--- src/rtl/hall_call_panel.sv ---
// Hall-call front end: debounces buttons, latches pending calls and
// offers them round-robin to the controller over valid/ready.
module hall_call_panel #(
    parameter int FLOORS          = 5,
    parameter int FLOOR_W         = 3,
    parameter int DEBOUNCE_CYCLES = 4
) (
    input  logic               clk,
    input  logic               reset,
    input  logic [FLOORS-1:0]  raw_buttons,
    input  logic [FLOOR_W-1:0] current_floor,
    input  logic               door_open,
    output logic               req_valid,
    output logic [FLOOR_W-1:0] req_floor,
    input  logic               req_ready,
    output logic [FLOORS-1:0]  lamps
);

    localparam int CW = (DEBOUNCE_CYCLES > 1) ? $clog2(DEBOUNCE_CYCLES) : 1;

    typedef enum logic {IDLE, OFFER} state_t;

    logic [FLOORS-1:0]  sync1_q, sync2_q;
    logic [FLOORS-1:0]  db_q, db_dly_q, p_q;
    logic [CW-1:0]      cnt_q [FLOORS];
    logic [FLOORS-1:0]  pend_q, pend_d;
    logic [FLOORS-1:0]  sent_q, sent_d;
    logic [FLOORS-1:0]  svc, elig, sent_set;
    logic [FLOOR_W-1:0] ptr_q, ptr_d;
    logic [FLOOR_W-1:0] req_floor_q, sel_idx;
    logic               req_valid_q, sel_found, accept;
    state_t             state_q;

    always_comb begin
        for (int i = 0; i < FLOORS; i++) begin
            svc[i] = door_open && (current_floor == FLOOR_W'(i));
        end
    end

    assign elig = pend_q & ~sent_q;

    // Scan downward so the last hit is the one closest to ptr.
    always_comb begin
        int idx;
        idx       = 0;
        sel_found = 1'b0;
        sel_idx   = '0;
        for (int k = FLOORS - 1; k >= 0; k--) begin
            idx = (int'(ptr_q) + k) % FLOORS;
            if (elig[idx]) begin
                sel_found = 1'b1;
                sel_idx   = FLOOR_W'(idx);
            end
        end
    end

    assign accept   = (state_q == OFFER) && req_ready && !svc[req_floor_q];
    assign sent_set = accept ? (FLOORS'(1) << req_floor_q) : '0;
    assign pend_d   = (pend_q | p_q) & ~svc;
    assign sent_d   = (sent_q | sent_set) & ~svc;
    assign ptr_d    = (req_floor_q == FLOOR_W'(FLOORS - 1)) ? '0
                                                            : req_floor_q + 1'b1;

    always_ff @(posedge clk) begin
        if (reset) begin
            sync1_q     <= '0;
            sync2_q     <= '0;
            db_q        <= '0;
            db_dly_q    <= '0;
            p_q         <= '0;
            for (int i = 0; i < FLOORS; i++) cnt_q[i] <= '0;
            pend_q      <= '0;
            sent_q      <= '0;
            ptr_q       <= '0;
            req_floor_q <= '0;
            req_valid_q <= 1'b0;
            state_q     <= IDLE;
        end else begin
            sync1_q  <= raw_buttons;
            sync2_q  <= sync1_q;
            for (int i = 0; i < FLOORS; i++) begin
                if (sync2_q[i] != db_q[i]) begin
                    if (cnt_q[i] == CW'(DEBOUNCE_CYCLES - 1)) begin
                        db_q[i]  <= sync2_q[i];
                        cnt_q[i] <= '0;
                    end else begin
                        cnt_q[i] <= cnt_q[i] + 1'b1;
                    end
                end else begin
                    cnt_q[i] <= '0;
                end
            end
            db_dly_q <= db_q;
            p_q      <= db_q & ~db_dly_q;
            pend_q   <= pend_d;
            sent_q   <= sent_d;
            unique case (state_q)
                IDLE: begin
                    if (sel_found) begin
                        req_floor_q <= sel_idx;
                        req_valid_q <= 1'b1;
                        state_q     <= OFFER;
                    end
                end
                OFFER: begin
                    if (req_ready) begin
                        ptr_q       <= ptr_d;
                        req_valid_q <= 1'b0;
                        state_q     <= IDLE;
                    end
                end
                default: state_q <= IDLE;
            endcase
        end
    end

    assign req_valid = req_valid_q;
    assign req_floor = req_floor_q;
    assign lamps     = pend_q;

endmodule

--- config.mk ---
export PLATFORM = asap7
export DESIGN_NAME = hall_call_panel
export DESIGN_NICKNAME = d
export VERILOG_FILES = /design/src/rtl/hall_call_panel.sv
export SDC_FILE = /design/constraint.sdc
export NUM_CORES = 1
export LEC_CHECK = 0
export BUFFER_PORTS_ARGS = -buffer_cell BUFx2_ASAP7_75t_R
export CAP_MARGIN = 40
export CORE_ASPECT_RATIO = 0.7
export CORE_MARGIN = 1
export CORE_UTILIZATION = 23
export CORNER = BC
export CTS_CLUSTER_SIZE = 40
export DETAILED_ROUTE_END_ITERATION = 16
export PLACE_DENSITY_LB_ADDON = 0.25
export REMOVE_ABC_BUFFERS = 1
export SETUP_SLACK_MARGIN = 15.0
export SYNTH_ARGS = -nofsm -noshare
export SYNTH_HDL_FRONTEND = slang
export SYNTH_SLANG_ARGS = --single-unit
--- constraint.sdc ---
# times in ps, capacitances in fF
create_clock -name clk -period 330 [get_ports clk]
set_clock_uncertainty 20 [all_clocks]
set_input_delay 33 -clock clk [delete_from_list [all_inputs] [get_ports clk]]
set_output_delay 33 -clock clk [all_outputs]
set_load 2 [all_outputs]
==> impl_metrics.json, run 1 <==
{
  "die_area_um2": 237,
  "hold_class": "input pin to flip-flop",
  "fin_crit_sh_pct": 93.6,
  "cts_setup_buffers": 0,
  "die_x_um": 18.0,
  "dr.first_iter.drc_count": 71,
  "critPathMaxFanout": 9,
  "synth_top_area_share_pct": 37.7,
  "fmax_mhz": 3240,
  "arrival_ps": 334,
  "grt_pass1_vias": 2521,
  "root_buffer": "BUFx4",
  "numClockSinks": 53,
  "drc": 0,
  "firstDrtPassIters": 2,
  "nNetsFinal": 348,
  "initial_core_util_pct": 23.3,
  "viasPerCell": 6.45,
  "vdd_drop_max_mv": 3.01,
  "rsz0062_at_grt": "false",
  "synth_xor_area_share_pct": 6.26,
  "min_period_ps": 309,
  "final_design_area_no_fill_um2": 45.8,
  "track_usage_pct": 4.02,
  "cts_tree": "built",
  "worstSetupPathType": "flip-flop to flip-flop",
  "synthesis.area_um2": 41.0,
  "yosys-top-cells-area": "DFFHQNx1 (38%), XOR2x2 (5.5%), AND2x2 (4.9%), NOR2x1 (4.3%), AOI21x1 (4.0%)",
  "grt_max_degree": 20,
  "htreeDepth": 2,
  "synth_area_leader_cell": "DFFHQNx1",
  "rows": 41,
  "power_density_nw_per_um2": 17000,
  "dp_hpwl_um": 621,
  "synth_comb_area_leader": "compound AO/OA/AOI/OAI gates",
  "cp-start-kind": "flip-flop",
  "syn_to_final_growth_pct": 11.6,
  "synth_seq_cells": 53,
  "status": "completed",
  "placedCellCount": 397,
  "finalWorstSetupSlack_ps": 21.3,
  "yosys_warnings": 1,
  "finalSetupViolCount": 0,
  "synth-compound-area-share_pct": 24.7,
  "wl_um": 779,
  "numCtsBuffers": 5,
  "cp-end-kind": "flip-flop",
  "clkTransAtPathRegs_ps": 21,
  "slew_headroom_pct": 77.1,
  "finalHoldViolations": 0,
  "num_vias": 2702,
  "io_pins": 21,
  "dp_slack_ps": 25.0,
  "slew_viol_final": 0,
  "cap_violations": 0,
  "synth_area_per_cell_um2": 0.136,
  "synth-simple-area-share_pct": 24.2,
  "synth_fa_ha_area_share_pct": 0.320,
  "grt_pass1_wl_mm": 1.23,
  "drive_gt1_share_pct": 39.2,
  "cts_buffer_depth": 2,
  "tns_ps": 0,
  "ant_nets": 0,
  "place_area_um2": 44.0,
  "avgRoutedWirePerCell_um": 1.86,
  "yosysUniqueCellTypes": 42,
  "worst_pin_slew_ps": 73.2,
  "final_cells": 419,
  "dieHeight_um": 13.2,
  "diodes": 0,
  "cp.required_ps": 355,
  "grt-ovfl-total": 0,
  "portBuffers": 20,
  "synth_cells": 301,
  "p_leak_nw": 28.5,
  "synth-seq-area-share_pct": 37.7,
  "coreArea_um2": 176,
  "gp_congestion": 0.566,
  "insertion_delay_ps": 43
}
==> per-layer routing <==
metal / wire length, um / part of all wire, % / GRT usage (%) / vias to the layer above
M1: - / - / - / 1110
M2: 378 / 49 / 10.8 / 1466
M3: 323 / 41 / 6.68 / 106
M4: 59 / 7.6 / 1.53 / 20
M5: 17 / 2.2 / 0.803 / 0
M6: 0 / 0 / 0 / 0
M7: 0 / 0 / 0 / -
==> state kept, by name, summed over array words and instances (netlist names) <==
signal and cells:
db_dly_q 5, sent_q 5, db_q 5, cnt_q 10
req_floor 3, sync2_q 5, lamps 5, state_q 1
sync1_q 5, req_valid 1, ptr_q 3, p_q 5
==> cell families (layout without fill, tap and decap cells) <==
family,count (synthesis),count (layout)
compound gates,83,83
xor+xnor,16,16
fa+ha+maj,1,1
buf+inv,41,77
flops,53,53
simple gates,107,107
==> through the flow <==
stage               hold WS (ps)  power, mW  utilization (%)
finish                      1.69      0.777             25.9
detailed placement          12.8      0.654             24.9
global route               0.761      0.801             25.9
floorplan                   8.21      0.600                -
CTS                         1.25      0.780             25.9
global placement            12.4      0.658             24.9
==> Yosys cell counts, drive strengths merged <==
master,n
AO221,1
OA21,10
OA221,1
AOI21,14
OA22,1
OA31,1
AO33,1
MAJ,1
AO32,3
AND4,5
AO21,18
AND2,25
AND3,18
OAI21,6
AOI211,4
OA211,14
AO22,2
NOR2,22
XOR2,14
DFFHQN,53
INV,29
AOI22,3
OR4,1
BUF,12
OR5,2
OR2,1
NAND2,20
AO31,2
XNOR2,2
OR3,12
AOI221,2
AND5,1
==> power breakdown <==
part,switching (mW),leakage [nW],total [mW],internal (mW)
sequential,0.0274,8.68,0.294,0.266
clock,0.0751,0.560,0.125,0.0494
combinational,0.179,19.3,0.359,0.179
total,0.282,28.5,0.777,0.495
==> repair_timing <==
action / in CTS / in global routing
hold buffers: 14 / 0
hold endpoints to repair: 21 / 0
resized for setup: 0 / 0
==> layout make-up <==
| cell class | instances | area [um2] |
|---|---|---|
| clock buffers | 7 | 0.700 |
| clock inverters | 1 | 0.0729 |
| fillers | 789 | 131 |
| inverters | 29 | 1.37 |
| multi-input cells | 207 | 22.8 |
| flip-flops and latches | 53 | 15.5 |
| well taps | 82 | 2.39 |
| repair buffers | 40 | 3.00 |
==> placed cells by master (no fill, tap or decap), types with 2 or more instances in the layout <==
| cell type | instances |
|---|---|
| XOR2x2 | 14 |
| AOI22x1 | 3 |
| XNOR2x2 | 2 |
| BUFx2 | 35 |
| OA211x2 | 14 |
| BUFx3 | 6 |
| OA21x2 | 10 |
| NAND2x2 | 2 |
| NOR2x1 | 20 |
| AOI21x1 | 14 |
| INVx1 | 27 |
| AO32x1 | 3 |
| AOI221x1 | 2 |
| AO22x1 | 2 |
| AND4x1 | 5 |
| OR5x1 | 2 |
| NAND2x1 | 18 |
| OAI21x1 | 6 |
| AND2x2 | 23 |
| BUFx4 | 5 |
| DFFHQNx1 | 53 |
| AO21x2 | 2 |
| NOR2x2 | 2 |
| AND2x4 | 2 |
| AOI211x1 | 4 |
| AND3x1 | 18 |
| OR3x1 | 10 |
| AO31x2 | 2 |
| AO21x1 | 16 |
==> worst paths after layout <==
path / startpoint / endpoint / slack (ps) / cells past startpoint
worst max-delay path: ptr_q[0] / req_valid / 21 / 8
worst min-delay path: raw_buttons[4] / sync1_q[4] / 2 / 4
worst max register to register: ptr_q[0] / req_valid / 21 / 8
worst min register to register: p_q[4] / lamps[4] / 11 / 1
==> worst max-delay path, cell delays in order, from the launching register on <==
cell and delay, ps:
DFFHQNx1 67, AO21x2 38, OA211x2 37, AO32x1 27
OA31x2 22, OR5x1 39, NAND2x1 21, AOI211x1 18
BUFx2 17
Power figures use the tool's default switching activity.
==> inputs of run 2 (changes only) <==
CORE_UTILIZATION = 50   (was 23)
PLACE_DENSITY_LB_ADDON = 0.1   (was 0.25)
==> impl_metrics.json, run 2 (synthesis results as in run 1) <==
{
  "finalHoldViolations": 0,
  "viasPerCell": 7.12,
  "insertion_delay_ps": 43,
  "largest_reg_flops": 10,
  "syn_to_final_growth_pct": 10.1,
  "busiest_layer": "M2",
  "finalSetupViolCount": 0,
  "rsz0062_at_grt": "false",
  "wl_um": 744,
  "diodes": 0,
  "vdd_drop_max_mv": 5.54,
  "cts_tree": "built",
  "cpMaxStageDelayCell": "DFFHQNx1",
  "num_vias": 2777,
  "dr.first_iter.drc_count": 44,
  "arrival_ps": 324,
  "min_period_ps": 308,
  "firstDrtPassIters": 3,
  "status": "completed",
  "track_usage_pct": 7.78,
  "grt_pass1_wl_mm": 1.19,
  "layout_common_cells": "DFFHQNx1 (53), BUFx2 (32), INVx1 (27), AND2x2 (23), NOR2x1 (20)",
  "tns_ps": 0,
  "avgRoutedWirePerCell_um": 1.91,
  "grt_max_degree": 17,
  "post-route-util_pct": 57.6,
  "p_comb_share_pct": 44.8,
  "grt-ovfl-total": 0,
  "slew_viol_final": 0,
  "worstReg2RegEnd": "req_floor[0]",
  "place_area_um2": 43.3,
  "drive_gt1_share_pct": 39.0,
  "worst_pin_slew_ps": 85.0,
  "power_density_nw_per_um2": 17700,
  "slew_headroom_pct": 73.4,
  "p_seq_share_pct": 36.8,
  "fin_crit_sh_pct": 93.4,
  "grt_pass1_vias": 2489,
  "cp-start-kind": "flip-flop",
  "cp-end-kind": "flip-flop",
  "r2r_start": "ptr_q[0]",
  "nNetsFinal": 347,
  "final_design_area_no_fill_um2": 45.1,
  "reg2reg_depth": 7,
  "switching_power_uw": 282,
  "placedCellCount": 370,
  "mostFrequentLayoutCell": "DFFHQNx1",
  "numCtsBuffers": 5,
  "p_leak_nw": 28.8,
  "grtUsagem4_pct": 3.18,
  "rows": 27,
  "post_cts_resize_count": 0,
  "die_x_um": 12.8,
  "final_cells": 390,
  "cts-hold-fix-buffers": 12,
  "htreeDepth": 2,
  "die_area_um2": 123,
  "finalPower_uw": 799,
  "cts_buffer_depth": 2,
  "portBuffers": 20,
  "holdPathStages": 3,
  "critPathMaxFanout": 9,
  "initial_core_util_pct": 52.4,
  "rrSetupSlack_ps": 22,
  "min_to": "sync2_q[3]",
  "io_pins": 21,
  "numClockSinks": 53,
  "gp_congestion": 0.597,
  "m2_usage_pct": 20.4,
  "worstSetupPathType": "flip-flop to flip-flop",
  "coreArea_um2": 78.3,
  "cp.required_ps": 346,
  "critPathMaxStageDelay_ps": 67,
  "fmax_mhz": 3250,
  "ant_nets": 0,
  "switching_share_pct": 35.3,
  "hold_start": "reset",
  "clkTransAtPathRegs_ps": 21,
  "root_buffer": "BUFx4",
  "dieHeight_um": 9.58,
  "regMostFlops": "cnt_q",
  "hold_class": "input pin to flip-flop",
  "drc": 0,
  "cts_setup_buffers": 0,
  "m3_usage_pct": 13.0,
  "dp_hpwl_um": 588,
  "crit_chain": "AO21x2 > OA211x2 > AO32x1 > OA31x2 > OR5x1 > NAND2x1 > AO33x2",
  "cap_violations": 0,
  "power_frac_clock_pct": 18.4,
  "cellInternalPower_uw": 517
}
==> run 2: changes by cell type in the layout (fill, tap and decap cells not counted) <==
cell / delta
BUFx2: -3
BUFx12: +1
BUFx4f: +1
INVx3: -1
BUFx6f: +1
==> run 2: layout make-up <==
cell class,count,area [um2]
fill,403,33.2
sequential,53,15.5
timing repair buffer,39,3.00
tap,54,1.57
clock buffer,8,0.977
inverter,29,1.37
multi-input combinational,207,22.8
==> run 2: power by group through the flow <==
| stage | logic [mW] | registers, mW | clock network [mW] |
|---|---|---|---|
| after CTS | 0.355 | 0.294 | 0.148 |
| final | 0.358 | 0.294 | 0.147 |
| after floorplan | 0.294 | 0.306 | 0 |
| after global placement | 0.351 | 0.304 | 0 |
| after global routing | 0.370 | 0.295 | 0.156 |
| after detailed placement | 0.351 | 0.304 | 0 |
==> run 2: routing by layer <==
layer  part of all wire (%)  wire (um)
M3                       41        303
M5                      1.7         13
M2                       47        349
M6                        0          0
M4                       11         79
M7                        0          0
==> run 2: stage by stage <==
step	setup slack, ps	hold WS, ps
floorplan	19.1	8.21
global placement	28.9	12.3
detailed placement	25.2	12.6
CTS	26.6	0.332
global route	17.8	0.509
finish	21.9	0.503
==> run 2: worst max path at each step <==
stage	start	to	slack (ps)
2_1_floorplan	ptr_q[2]	req_floor[0]	19
3_3_place_gp	ptr_q[0]	req_floor[0]	29
3_5_place_dp	ptr_q[0]	req_floor[0]	25
4_1_cts	ptr_q[0]	req_floor[0]	27
5_1_grt	ptr_q[0]	req_floor[0]	18
6_report	ptr_q[0]	req_floor[0]	22
==> run 2: worst max-delay path, delay by kind of cell (launching register included) <==
family	cells	cell delay (ps)
AOI/OAI and AO/OA	5	150
DFF	1	67
and+or+nand+nor	2	59
==> inputs of run 3 (changes only) <==
==> constraint.sdc (replaced) <==
# times in ps, capacitances in fF
create_clock -name clk -period 330 [get_ports clk]
set_clock_uncertainty 20 [all_clocks]
set_input_delay 16.5 -clock clk [delete_from_list [all_inputs] [get_ports clk]]
set_output_delay 16.5 -clock clk [all_outputs]
set_load 2 [all_outputs]
==> impl_metrics.json, run 3 (synthesis results as in run 1) <==
{
  "busiest_layer": "M2",
  "worst_pin_slew_ps": 88.3,
  "crit_path_end": "req_valid",
  "numClockSinks": 53,
  "fin_crit_sh_pct": 93.6,
  "drc": 0,
  "cap_violations": 0,
  "viasPerCell": 7.06,
  "wl_um": 770,
  "p_leak_nw": 29.5,
  "portBuffers": 20,
  "m2_usage_pct": 21.5,
  "htreeDepth": 2,
  "rrSetupSlack_ps": 21,
  "diodes": 0,
  "cts_setup_buffers": 0,
  "tns_ps": 0,
  "min_period_ps": 309,
  "syn_to_final_growth_pct": 12.9,
  "cp-start-kind": "flip-flop",
  "cts_tree": "built",
  "cpMaxStageDelayCell": "DFFHQNx1",
  "layout_common_cells": "BUFx2 (54), DFFHQNx1 (52), INVx1 (27), AND2x2 (23), NOR2x1 (20)",
  "cp_top_family": "compound AO/OA/AOI/OAI gates",
  "dp_slack_ps": 24.1,
  "status": "completed",
  "fmax_mhz": 3240,
  "grt_pass1_vias": 2672,
  "coreArea_um2": 78.3,
  "cp-end-kind": "flip-flop",
  "grt_max_degree": 20,
  "dp_hpwl_um": 578,
  "final_cells": 409,
  "fillers": 436,
  "slew_headroom_pct": 72.4,
  "initial_core_util_pct": 52.4,
  "largest_reg_flops": 10,
  "critPathMaxStageDelay_ps": 68,
  "drive_gt1_share_pct": 42.5,
  "critPathMaxFanout": 11,
  "dieHeight_um": 9.58,
  "slew_viol_final": 0,
  "power_density_nw_per_um2": 16900,
  "worstSetupPathType": "flip-flop to flip-flop",
  "die_area_um2": 123,
  "r2r_start": "ptr_q[1]",
  "nNetsFinal": 367,
  "root_buffer": "BUFx4",
  "avgRoutedWirePerCell_um": 1.88,
  "insertion_delay_ps": 43,
  "startpoint": "ptr_q[1]",
  "cts_buffer_depth": 2,
  "gp_congestion": 0.602,
  "vdd_drop_max_mv": 5.59,
  "track_usage_pct": 8.16,
  "cp.required_ps": 353,
  "arrival_ps": 332,
  "grt-ovfl-total": 0,
  "clkTransAtPathRegs_ps": 20,
  "reg2reg_depth": 8,
  "numCtsBuffers": 5,
  "m3_usage_pct": 14.1,
  "num_vias": 2889,
  "grt_pass1_wl_mm": 1.26,
  "firstDrtPassIters": 2,
  "dr.first_iter.drc_count": 139,
  "placedCellCount": 369,
  "io_pins": 21,
  "finalSetupViolCount": 0,
  "finalWorstSetupSlack_ps": 21.2,
  "crit_chain": "AO21x2 > OA211x2 > AO32x1 > OA31x2 > OR5x1 > NAND2x1 > AOI211x1 > BUFx2",
  "ant_nets": 0,
  "worstReg2RegEnd": "req_valid",
  "regMostFlops": "cnt_q",
  "seqCellArea_um2": 15.5,
  "grtUsagem4_pct": 2.56,
  "rows": 27,
  "multi_input_area_um2": 22.8,
  "hold_class": "input pin to flip-flop",
  "mostFrequentLayoutCell": "BUFx2",
  "die_x_um": 12.8,
  "cp_num_buf_inv": 1,
  "rsz0062_at_grt": "false",
  "finalHoldViolations": 0,
  "cp.depth": 8
}
-- run 3: cell count changes in the layout (fill, tap and decap cells not counted), sizes merged --
cell	before	now
BUF	47	66
-- run 3: timing repair --
action,CTS,global route
endpoints found under the hold margin,35,0
gates resized for setup,0,1
endpoints found under the setup margin,0,1
hold buffers,33,0
-- run 3: final cells by class --
type                            count  share of cell area (%)
Multi-Input combinational cell    207                    49.1
Sequential cell                    53                    33.4
Clock buffer                        7                    1.51
Tap cell                           54                    3.40
Timing Repair Buffer               59                    9.60
Inverter                           29                    2.96
-- run 3: worst min-delay path: cells and delay by family --
kind | cells | cell delay [ps]
buffers and inverters | 4 | 52
AOI/OAI and AO/OA | 1 | 8
-- run 3: routing by layer --
layer | vias to the layer above | wire (um)
M7 | - | 0
M6 | 0 | 0
M5 | 0 | 16
M4 | 24 | 77
M3 | 180 | 327
M2 | 1538 | 349
M1 | 1147 | -
-- run 3: where the power goes --
group | switching [mW] | total, mW | internal [mW]
combinational | 0.181 | 0.366 | 0.185
clock | 0.0717 | 0.120 | 0.0478
sequential | 0.0281 | 0.295 | 0.267
total | 0.281 | 0.781 | 0.500
-- run 3: worst min path at each step --
stage,from,end,cells after the start
after floorplan,reset,sync2_q[0],1
after global placement,raw_buttons[1],sync1_q[1],2
after detailed placement,raw_buttons[1],sync1_q[1],2
after CTS,reset,req_valid,5
after global routing,reset,req_valid,5
final,reset,req_valid,5
-- run 3: stage by stage --
step	power [mW]	hold slack, ps	util (%)	cell area, um2
6_report	0.781	1.91	59.1	46.3
4_1_cts	0.778	1.07	59.1	46.3
3_5_place_dp	0.653	10.3	55.1	43.2
3_3_place_gp	0.653	10.2	55.1	43.2
2_1_floorplan	0.600	-8.29	-	39.6
5_1_grt	0.804	0.342	59.1	46.3
